--- src/rtl/dmem_responder_pkg.sv ---
// Shared types and constants for the data-memory responder.
package dmem_responder_pkg;

  localparam int WORD_W = 32;
  localparam int LAT_W  = 4;

  typedef enum logic [1:0] {
    ST_IDLE = 2'd0,
    ST_WAIT = 2'd1,
    ST_RESP = 2'd2
  } state_e;

  // A request faults when it is not word aligned or its word index falls past the array.
  function automatic logic addr_err(input logic [WORD_W-1:0] addr, input int depth);
    return (addr[1:0] != 2'b00) || (addr[WORD_W-1:2] >= 30'(depth));
  endfunction

endpackage

--- src/rtl/dmem_responder_if.sv ---
// Request/response port between the MEM stage (master) and the data-memory responder (slave).
interface dmem_responder_if;
  import dmem_responder_pkg::*;

  logic              req_valid;
  logic              req_we;
  logic [WORD_W-1:0] req_addr;
  logic [WORD_W-1:0] req_wdata;
  logic              req_ready;
  logic              rsp_valid;
  logic              rsp_ready;
  logic [WORD_W-1:0] rsp_rdata;
  logic              rsp_err;
  logic              mem_stall;

  modport master (
    output req_valid, req_we, req_addr, req_wdata, rsp_ready,
    input  req_ready, rsp_valid, rsp_rdata, rsp_err, mem_stall
  );

  modport slave (
    input  req_valid, req_we, req_addr, req_wdata, rsp_ready,
    output req_ready, rsp_valid, rsp_rdata, rsp_err, mem_stall
  );
endinterface

--- src/rtl/dmem_responder_array.sv ---
// Word-addressed storage: synchronous write, combinational read, synchronous active-low clear.
module dmem_array
  import dmem_responder_pkg::*;
#(
  parameter int DEPTH = 64,
  parameter int IDX_W = 6
) (
  input  logic              clk,
  input  logic              clr_n,
  input  logic              we,
  input  logic [IDX_W-1:0]  waddr,
  input  logic [WORD_W-1:0] wdata,
  input  logic [IDX_W-1:0]  raddr,
  output logic [WORD_W-1:0] rdata
);

  logic [WORD_W-1:0] mem_q [DEPTH];

  // Clear wins over a write so a store committing on a reset edge is dropped.
  always_ff @(posedge clk) begin
    if (!clr_n) begin
      for (int i = 0; i < DEPTH; i++) begin
        mem_q[i] <= '0;
      end
    end else if (we) begin
      mem_q[waddr] <= wdata;
    end
  end

  assign rdata = mem_q[raddr];

endmodule

--- src/rtl/dmem_responder.sv ---
// Fixed-latency responder for the pipeline's data-memory port.
module dmem_responder
  import dmem_responder_pkg::*;
#(
  parameter int DEPTH   = 64,
  parameter int LATENCY = 2
) (
  input  logic             clk,
  input  logic             rst,
  dmem_responder_if.slave  bus
);

  localparam int IDX_W = (DEPTH > 1) ? $clog2(DEPTH) : 1;

  state_e            state_q, state_d;
  logic [LAT_W-1:0]  count_q, count_d;
  logic              we_q, we_d;
  logic [WORD_W-1:0] addr_q, addr_d;
  logic [WORD_W-1:0] wdata_q, wdata_d;
  logic [WORD_W-1:0] rdata_q, rdata_d;
  logic              err_q, err_d;

  logic              commit_s;
  logic              c_we_s;
  logic [WORD_W-1:0] c_addr_s;
  logic [WORD_W-1:0] c_wdata_s;
  logic              c_err_s;
  logic              mem_we_s;
  logic [WORD_W-1:0] mem_rdata_s;

  // Next-state, capture and commit logic; with LATENCY==1 the commit uses the live request.
  always_comb begin
    state_d   = state_q;
    count_d   = count_q;
    we_d      = we_q;
    addr_d    = addr_q;
    wdata_d   = wdata_q;
    rdata_d   = rdata_q;
    err_d     = err_q;
    commit_s  = 1'b0;
    c_we_s    = we_q;
    c_addr_s  = addr_q;
    c_wdata_s = wdata_q;
    case (state_q)
      ST_IDLE: begin
        if (bus.req_valid) begin
          we_d      = bus.req_we;
          addr_d    = bus.req_addr;
          wdata_d   = bus.req_wdata;
          c_we_s    = bus.req_we;
          c_addr_s  = bus.req_addr;
          c_wdata_s = bus.req_wdata;
          if (LATENCY == 1) begin
            commit_s = 1'b1;
            state_d  = ST_RESP;
          end else begin
            count_d = LAT_W'(LATENCY - 1);
            state_d = ST_WAIT;
          end
        end else begin
          state_d = ST_IDLE;
        end
      end
      ST_WAIT: begin
        count_d = count_q - LAT_W'(1);
        if (count_q == LAT_W'(1)) begin
          commit_s = 1'b1;
          state_d  = ST_RESP;
        end else begin
          state_d = ST_WAIT;
        end
      end
      ST_RESP: begin
        if (bus.rsp_ready) begin
          state_d = ST_IDLE;
        end else begin
          state_d = ST_RESP;
        end
      end
      default: begin
        state_d = ST_IDLE;
      end
    endcase

    c_err_s  = addr_err(c_addr_s, DEPTH);
    mem_we_s = commit_s & c_we_s & ~c_err_s;
    if (commit_s) begin
      err_d   = c_err_s;
      rdata_d = (!c_err_s && !c_we_s) ? mem_rdata_s : '0;
    end else begin
      err_d   = err_q;
      rdata_d = rdata_q;
    end
  end

  // State, counter, capture and response registers with synchronous active-low reset.
  always_ff @(posedge clk) begin
    if (!rst) begin
      state_q <= ST_IDLE;
      count_q <= '0;
      we_q    <= 1'b0;
      addr_q  <= '0;
      wdata_q <= '0;
      rdata_q <= '0;
      err_q   <= 1'b0;
    end else begin
      state_q <= state_d;
      count_q <= count_d;
      we_q    <= we_d;
      addr_q  <= addr_d;
      wdata_q <= wdata_d;
      rdata_q <= rdata_d;
      err_q   <= err_d;
    end
  end

  dmem_array #(
    .DEPTH (DEPTH),
    .IDX_W (IDX_W)
  ) u_array (
    .clk   (clk),
    .clr_n (rst),
    .we    (mem_we_s),
    .waddr (c_addr_s[IDX_W+1:2]),
    .wdata (c_wdata_s),
    .raddr (c_addr_s[IDX_W+1:2]),
    .rdata (mem_rdata_s)
  );

  // Handshake outputs decode the registered state only, so rsp_ready never reaches req_ready.
  assign bus.req_ready = (state_q == ST_IDLE);
  assign bus.rsp_valid = (state_q == ST_RESP);
  assign bus.rsp_rdata = rdata_q;
  assign bus.rsp_err   = err_q;
  assign bus.mem_stall = (bus.req_valid & (state_q != ST_IDLE)) | (state_q != ST_IDLE);

endmodule

--- src/flat_wrapper.sv ---
// flat-port wrapper written by rule: the top's interface ports become plain ports
module dmem_responder_flat import dmem_responder_pkg::*;
#(
  parameter int DEPTH   = 64,
  parameter int LATENCY = 2
)
  (clk, rst, bus_req_valid, bus_req_we, bus_req_addr, bus_req_wdata, bus_rsp_ready, bus_req_ready, bus_rsp_valid, bus_rsp_rdata, bus_rsp_err, bus_mem_stall);
  dmem_responder_if bus_i ();
  input  logic clk;
  input  logic rst;
  input wire logic [$bits(bus_i.req_valid)-1:0] bus_req_valid;
  input wire logic [$bits(bus_i.req_we)-1:0] bus_req_we;
  input wire logic [$bits(bus_i.req_addr)-1:0] bus_req_addr;
  input wire logic [$bits(bus_i.req_wdata)-1:0] bus_req_wdata;
  input wire logic [$bits(bus_i.rsp_ready)-1:0] bus_rsp_ready;
  output wire logic [$bits(bus_i.req_ready)-1:0] bus_req_ready;
  output wire logic [$bits(bus_i.rsp_valid)-1:0] bus_rsp_valid;
  output wire logic [$bits(bus_i.rsp_rdata)-1:0] bus_rsp_rdata;
  output wire logic [$bits(bus_i.rsp_err)-1:0] bus_rsp_err;
  output wire logic [$bits(bus_i.mem_stall)-1:0] bus_mem_stall;
  assign bus_i.req_valid = bus_req_valid;
  assign bus_i.req_we = bus_req_we;
  assign bus_i.req_addr = bus_req_addr;
  assign bus_i.req_wdata = bus_req_wdata;
  assign bus_i.rsp_ready = bus_rsp_ready;
  assign bus_req_ready = bus_i.req_ready;
  assign bus_rsp_valid = bus_i.rsp_valid;
  assign bus_rsp_rdata = bus_i.rsp_rdata;
  assign bus_rsp_err = bus_i.rsp_err;
  assign bus_mem_stall = bus_i.mem_stall;
  dmem_responder #(.DEPTH(DEPTH), .LATENCY(LATENCY)) u_core (.clk(clk), .rst(rst), .bus(bus_i));
endmodule
--- config.mk ---
export PLATFORM = ihp-sg13g2
export DESIGN_NAME = dmem_responder_flat
export DESIGN_NICKNAME = d
export VERILOG_FILES = /design/src/rtl/dmem_responder_pkg.sv /design/src/rtl/dmem_responder_if.sv /design/src/rtl/dmem_responder_array.sv /design/src/rtl/dmem_responder.sv /design/src/flat_wrapper.sv
export SDC_FILE = /design/constraint.sdc
export NUM_CORES = 2
export LEC_CHECK = 0
export BUFFER_PORTS_ARGS = -buffer_cell sg13g2_buf_2
export CORE_MARGIN = 18
export CORE_UTILIZATION = 45
export DETAILED_ROUTE_END_ITERATION = 10
export PLACE_DENSITY = 0.63
export REMOVE_ABC_BUFFERS = 1
export SLEW_MARGIN = 25
export SYNTH_ARGS = -nofsm -noshare
export SYNTH_HDL_FRONTEND = slang
export SYNTH_HIERARCHICAL = 1
export SYNTH_SLANG_ARGS = --single-unit
--- constraint.sdc ---
create_clock -name clk -period 2 [get_ports clk]
set_input_delay 0.1 -clock clk [delete_from_list [all_inputs] [get_ports clk]]
set_output_delay 0.1 -clock clk [all_outputs]
set_load 0.01 [all_outputs]
# Yosys cells after proc, flatten, opt, wreduce, memory -nomap -nowiden

Memories as Yosys holds them, arrays and structs flattened.
Cells that the tools add are included.

Equality and inequality tests: 4
Reductions and logical operators: 10
Mux-type cells: 22
Bitwise logic cells: 5
Add/sub/neg operators: 1
Order comparisons: 1

Operators by type and width:

| kind                                                                   | number |
|---|---|
| 32-bit two-way mux                                                     | 6 |
| 32-bit OR reduction                                                    | 1 |
| 30-bit by 7-bit >= comparator with 1-bit output, second input constant | 1 |
| 1-bit two-way mux                                                      | 10 |
| 4-bit one-hot mux with 2 select lines                                  | 1 |
| 6-bit two-way mux                                                      | 1 |
| 2-bit one-hot mux with 3 select lines                                  | 1 |
| 2-bit nonzero test                                                     | 3 |
| 4-bit by 1-bit equality test with 1-bit output, second input constant  | 1 |
| 2-bit two-way mux                                                      | 2 |
| 4-bit two-way mux                                                      | 1 |
| 4-bit by 1-bit subtractor with 4-bit output, second input constant     | 1 |
| 1-bit bitwise AND                                                      | 3 |
| 2-bit by 1-bit equality test with 1-bit output, second input constant  | 1 |
| 2-bit equality test, second input constant                             | 1 |
| 1-bit logical NOT                                                      | 2 |
| 2-bit logical NOT                                                      | 1 |
| 2-bit inequality test, second input constant                           | 1 |
| 2-bit AND reduction                                                    | 1 |
| 1-bit logical AND                                                      | 1 |
| 1-bit logical OR                                                       | 1 |
| 1-bit inverter                                                         | 1 |
| 1-bit OR                                                               | 1 |

Bits in registers: 104
Word-level logic and storage cells: 51
Bits in writable memories: 2048
Output and inout bits: 36
Memories kept: 1

Memories:

| memory               | words | bits a word | rd ports | clocked after memory_dff | wr ports | RTL line                   | source |
|---|---|---|---|---|---|---|---|
| u_core.u_array.mem_q | 64    | 32          | 1        | 0                        | 64       | dmem_responder_array.sv:17 | `logic [WORD_W-1:0] mem_q [DEPTH];` |

# Depth between registers and ports, before layout

Depth in word-level cells: 11
Gate-level depth with buffers: 16
Gate-level depth less buffers: 12

# Modules after synthesis

The synthesis kept the hierarchy.

Modules (own cells, without submodules):

| module         | cells each | times used | area each (µm²) |
|---|---|---|---|
| dmem_array     | 10348      | 1          | 192212.1 |
| dmem_responder | 447        | 1          | 8371.5 |

# Worst setup path before layout

Ideal clock, no wire load.

Kind: register to register
Start point: register u_core.state_q[0]
End point: register u_core.rdata_q[0] (netlist: u_core/bus.rsp_rdata[0])
Cell stages (with the launch flop): 15
Setup slack: 0.063 ns
Clock period less this slack: 1.937 ns
Setup time: 0.121 ns
Arrival time: 1.815 ns
Cell sequence: dfrbpq_1 nor2_2 nand2_1 buf_1 mux2_1 buf_8 buf_8 buf_8 buf_4 mux4_1 mux4_1 a22oi_1 nand2_1 inv_1 o21ai_1

Elaborated cells between the ends (all ways): 13
Classes of those cells: order compare: 1; eq/ne: 1; mux: 4; reduce/logical: 6; memory: 1

RTL lines:

| what                      | RTL line              | source |
|---|---|---|
| start, declared           | dmem_responder.sv:15  | `state_e state_q, state_d;` |
| start signal, assigned    | dmem_responder.sv:107 | `state_q <= state_d;` |
| 2-bit logical NOT         | dmem_responder.sv:44  | `case (state_q)` |
| 32-bit two-way mux        | dmem_responder.sv:44  |  |
| memory 64 x 32 bit        | --                    |  |
| via u_core.mem_rdata_s[0] | dmem_responder.sv:29  | `logic [WORD_W-1:0] mem_rdata_s;` |
| 32-bit two-way mux        | dmem_responder.sv:89  | `rdata_d = (!c_err_s && !c_we_s) ? mem_rdata_s : '0;` |
| end signal, assigned      | dmem_responder.sv:112 | `rdata_q <= rdata_d;` |
| end, declared             | dmem_responder.sv:20  | `logic [WORD_W-1:0] rdata_q, rdata_d;` |

The timed path passes the listed nets, and every way through them passes these cells.
A chain may end at the register's enable or synchronous reset.

==> impl.org <==
** Setup path
- The critical path in this run is classified as reg2reg.
- The worst register-to-register path ends at u_core/u_array/mem_q[60][29]$_SDFFCE_PN0P_.
- R2r worst-path depth :: 19
- The worst setup path is captured at a register.
- Data arrival time of the critical path :: 2880 ps
- Required time of the critical path :: 2330 ps
- Critical Path Start Type :: register
- Worst-path maximum fanout :: 8
- Setup slack, reg-to-reg :: -550 ps
- The startpoint identified for the worst register-to-register timing path is u_core/state_q[0]$_SDFF_PN0_.

** Floorplanning
- The floorplan has 176 rows.
- Initial Util :: 45.2%
- The die covers 495000 sq um.
- The floorplan step defined a core boundary enclosing 444000 sq um.
- Pin placement for this block handled 105 I/O pins.
- In this run the vertical extent of the chip is 704 microns.
- Die Width :: 704 microns
- TAP cells :: 0

** Pwr
- Per report_power, the combinational group accounts for 8.8% of the total.
- Summed over all nets, the switching power comes to 18.6 mW.
- In this run the static leakage power is 13500 nW.
- Sequential share of power :: 52.9%
- Pwr/cell area :: 414 nW/um^2
- Of the total power, the clock network draws 38.3%.
- Net switching is 16.8% of the power.
- The worst-case IR drop observed on VDD is 29.8 mV.
- Internal power :: 92.0 mW

** Yosys
- In the synthesized netlist, the cells that appear most often are 4128 x sg13g2_nand2_1, 2152 x sg13g2_dfrbpq_1, 2113 x sg13g2_o21ai_1, 597 x sg13g2_mux4_1, 489 x sg13g2_buf_1.
- Netlist Area Pre-Place :: 201000 sq um
- Synth Warn # :: 5
- Largest cells by area after synthesis :: sg13g2_dfrbpq_1 53%, sg13g2_nand2_1 15%, sg13g2_mux4_1 11%
- Cell taking the most area after synthesis :: sg13g2_dfrbpq_1
- Fraction of synthesized cell area taken by the top area cell type :: 52.6%
- Mean Syn Cell Area :: 18.6 sq um
- By instance count, the leading cell after synthesis is sg13g2_nand2_1.
- Post-synthesis sequential element count :: 2152
- For this run, the leading register cell type out of synthesis is sg13g2_dfrbpq_1.
- For this run, the register share of the synthesized area comes to 52.6%.
- The netlist uses 37 different library cells.
- Post-Syn Instances :: 10800

** Timing
- Slew @ Worst Pin :: 424 ps
- Final Max Tran Viols :: 0
- Adding up every negative setup slack in the final design gives -834720 ps.
- Max-fanout violation count :: 2
- Setup slack of the critical path after layout :: -547 ps
- Clock skew on the completed layout was measured at 22.0 ps.
- Final number of setup-violating endpoints :: 2082
- The final hold violation count came to 0.
- Period utilization :: 127%
- Setup repair after global routing could not meet its margin everywhere.
- Subtracting the final worst setup slack from the clock period gives 2550 ps.
- Slew headroom :: 83.1%
- Achievable Freq :: 0.393 GHz

** Route
- The routed layout has 89600 vias.
- Antenna viol nets, final :: 0
- Total routed wirelength :: 499000 microns
- Post-detailed-route via-to-cell ratio :: 6.01
- The first detailed-routing pass ran for 5 iterations.
- The first routing iteration left 6017 violations.
- Dividing the detail-routed wire length by the instance count gives 33.5 microns.
- DR DRC count :: 0

** Clock tree
- CTS built an H-tree with a depth of 6.
- In this run, CTS created clock tree buffers numbering 350.
- TritonCTS clock tree :: done
- Clock latency on the worst-skew pair :: 480 ps
- The root buffer cell chosen for the clock tree is sg13g2_buf_16.
- Deepest clock path buffer count :: 4
- Clock-pin slew was measured on the worst setup and hold paths at 20 ps.
- Clk sink count :: 2152

** Min path
- Hold Crit Class :: in2reg
- Counting instances, the worst hold path has a depth of 6.
- Worst hold path startpoint :: bus_req_wdata[10]
- Endpoint of the worst hold path :: u_core/u_array/mem_q[30][10]$_SDFFCE_PN0P_

** GRT
- The first global-routing pass estimated 713000 microns of wire.
- The via count of the first global-routing pass is 87700.
- The number of antenna violations at the first check in global routing is 14.
- Entering global routing, the biggest net connects 17 pins.
- Global routing used 12.5% of the available tracks across all layers.
- Global routing finished with a remaining overflow of 0.

** Cells and area
- At the end of the flow, the number of nets in the layout was 14900.
- Area growth, synth to finish :: 33.2%
- In the final layout, the share of cells above drive strength 1 is 17.3%.

** Place
- Half-perimeter wire length after placement :: 378000 microns
- OpenSTA, run right after detailed placement, puts the worst setup slack at -1010 ps.
- The congestion estimate from routability-driven global placement came to 0.477.
- Input and output buffers added on the ports amount to 104.

** Run status
- Run status :: finished with violations
- The final reports fail on fanout limit, setup timing.

** Flow run
- The tool flagged a number of max-cap violations equal to 0.
==> how the worst max path moves through the flow <==
stage                            startpoint                                         end  slack, ps  cells past startpoint
2_1_floorplan  u_core/state_q[0]$_SDFF_PN0_   u_core/u_array/mem_q[14][0]$_SDFFCE_PN0P_     -18390                      7
3_3_place_gp   u_core/state_q[0]$_SDFF_PN0_   u_core/u_array/mem_q[4][12]$_SDFFCE_PN0P_       -800                     16
3_5_place_dp   u_core/state_q[0]$_SDFF_PN0_   u_core/u_array/mem_q[4][30]$_SDFFCE_PN0P_      -1010                     17
4_1_cts        u_core/state_q[0]$_SDFF_PN0_   u_core/u_array/mem_q[47][3]$_SDFFCE_PN0P_       -460                     16
5_1_grt        u_core/state_q[0]$_SDFF_PN0_  u_core/u_array/mem_q[60][29]$_SDFFCE_PN0P_       -750                     19
6_report       u_core/state_q[0]$_SDFF_PN0_  u_core/u_array/mem_q[60][29]$_SDFFCE_PN0P_       -550                     19
==> logic make-up after synthesis <==
group / after synthesis / synth area share (%)
AO/OA/AOI/OAI: 2247 / 10.2
buffers and inverters: 1245 / 8.52
multiplexers: 687 / 12.2
flip-flops: 2152 / 52.6
other: 2 / 0.00724
AND/OR/NAND/NOR: 4462 / 16.5
==> layout make-up <==
class	instances	area, sq um
fillers	21300	177000
flip-flops and latches	2152	105000
multi-input cells	7396	79600
repair buffers	2748	48400
clock buffers	389	17600
tie cells	2152	15600
inverters	74	441
diodes	8	43.5
==> routing by layer <==
metal	wire length [microns]	track usage (%)	vias to the layer above	share of wire, %
Metal4	25000	0.480	68	5.0
Metal5	1730	0.154	-	0.35
Metal3	217000	20.0	2868	43
Metal1	-	-	44800	-
Metal2	256000	30.1	41900	51
==> flip-flops by register name, indices dropped and copies added (netlist names) <==
| name | cells |
|---|---|
| u_core/wdata_q | 32 |
| u_core/count_q | 4 |
| u_core/addr_q | 32 |
| u_core/u_array/mem_q | 2048 |
| u_core/we_q | 1 |
| u_core/bus.rsp_err | 1 |
| u_core/bus.rsp_rdata | 32 |
| u_core/state_q | 2 |
==> cells in the final DEF (no fill, tap or decap), types with 10 or more instances in the layout <==
cell / instances
sg13g2_a21oi_1: 63
sg13g2_a22oi_1: 52
sg13g2_and2_1: 64
sg13g2_buf_1: 977
sg13g2_buf_16: 777
sg13g2_buf_2: 428
sg13g2_buf_4: 233
sg13g2_buf_8: 640
sg13g2_dfrbpq_1: 2150
sg13g2_dlygate4sd3_1: 82
sg13g2_inv_1: 63
sg13g2_mux2_1: 84
sg13g2_mux4_1: 597
sg13g2_nand2_1: 3746
sg13g2_nand2_2: 395
sg13g2_nand2b_1: 14
sg13g2_nand3_1: 73
sg13g2_nor2_1: 42
sg13g2_nor2_2: 72
sg13g2_nor2b_1: 10
sg13g2_nor4_1: 11
sg13g2_o21ai_1: 2113
sg13g2_tiehi: 2152
==> power groups by stage <==
stage	sequential [mW]	clock (mW)	combinational (mW)
after floorplan	58.9	0	11.0
after global placement	58.9	0	8.93
after detailed placement	58.9	0	8.97
after CTS	58.5	42.3	9.19
after global routing	58.4	44.0	10.2
final	58.5	42.4	9.73
==> through the flow <==
stage	total power, mW	cell area, sq um	util, %	hold WS (ps)	instances
after detailed placement	67.9	234000	52.7	282	14200
after global placement	67.9	234000	52.7	278	14200
after floorplan	69.9	199000	-	187	11800
after global routing	113	267000	60.2	9.19	14900
final	111	267000	60.2	151	14900
after CTS	110	260000	58.5	7.72	14800
==> critical path, stage by stage, from the launching register on <==
cell and delay [ps]:
sg13g2_dfrbpq_2 200, sg13g2_nor2_2 60, sg13g2_buf_2 90, sg13g2_inv_2 50
sg13g2_o21ai_1 130, sg13g2_nand4_1 200, sg13g2_nor3_2 140, sg13g2_nor2b_2 310
sg13g2_buf_8 150, sg13g2_nand2_2 60, sg13g2_nor2_2 110, sg13g2_buf_1 110
sg13g2_nand2_2 80, sg13g2_buf_8 110, sg13g2_nor2_2 90, sg13g2_buf_8 140
sg13g2_buf_1 120, sg13g2_buf_1 110, sg13g2_nand2_1 80, sg13g2_o21ai_1 50
==> timing repair <==
| item | in CTS | in global routing |
|---|---|---|
| endpoints found under the setup margin | 2087 | 2085 |
| hold buffers | 82 | 0 |
| gates resized for setup | 627 | 626 |
| hold endpoints to repair | 272 | 0 |
| setup buffers | 143 | 172 |
| pin swaps | 141 | 96 |
(Power assumes the default switching activity.)
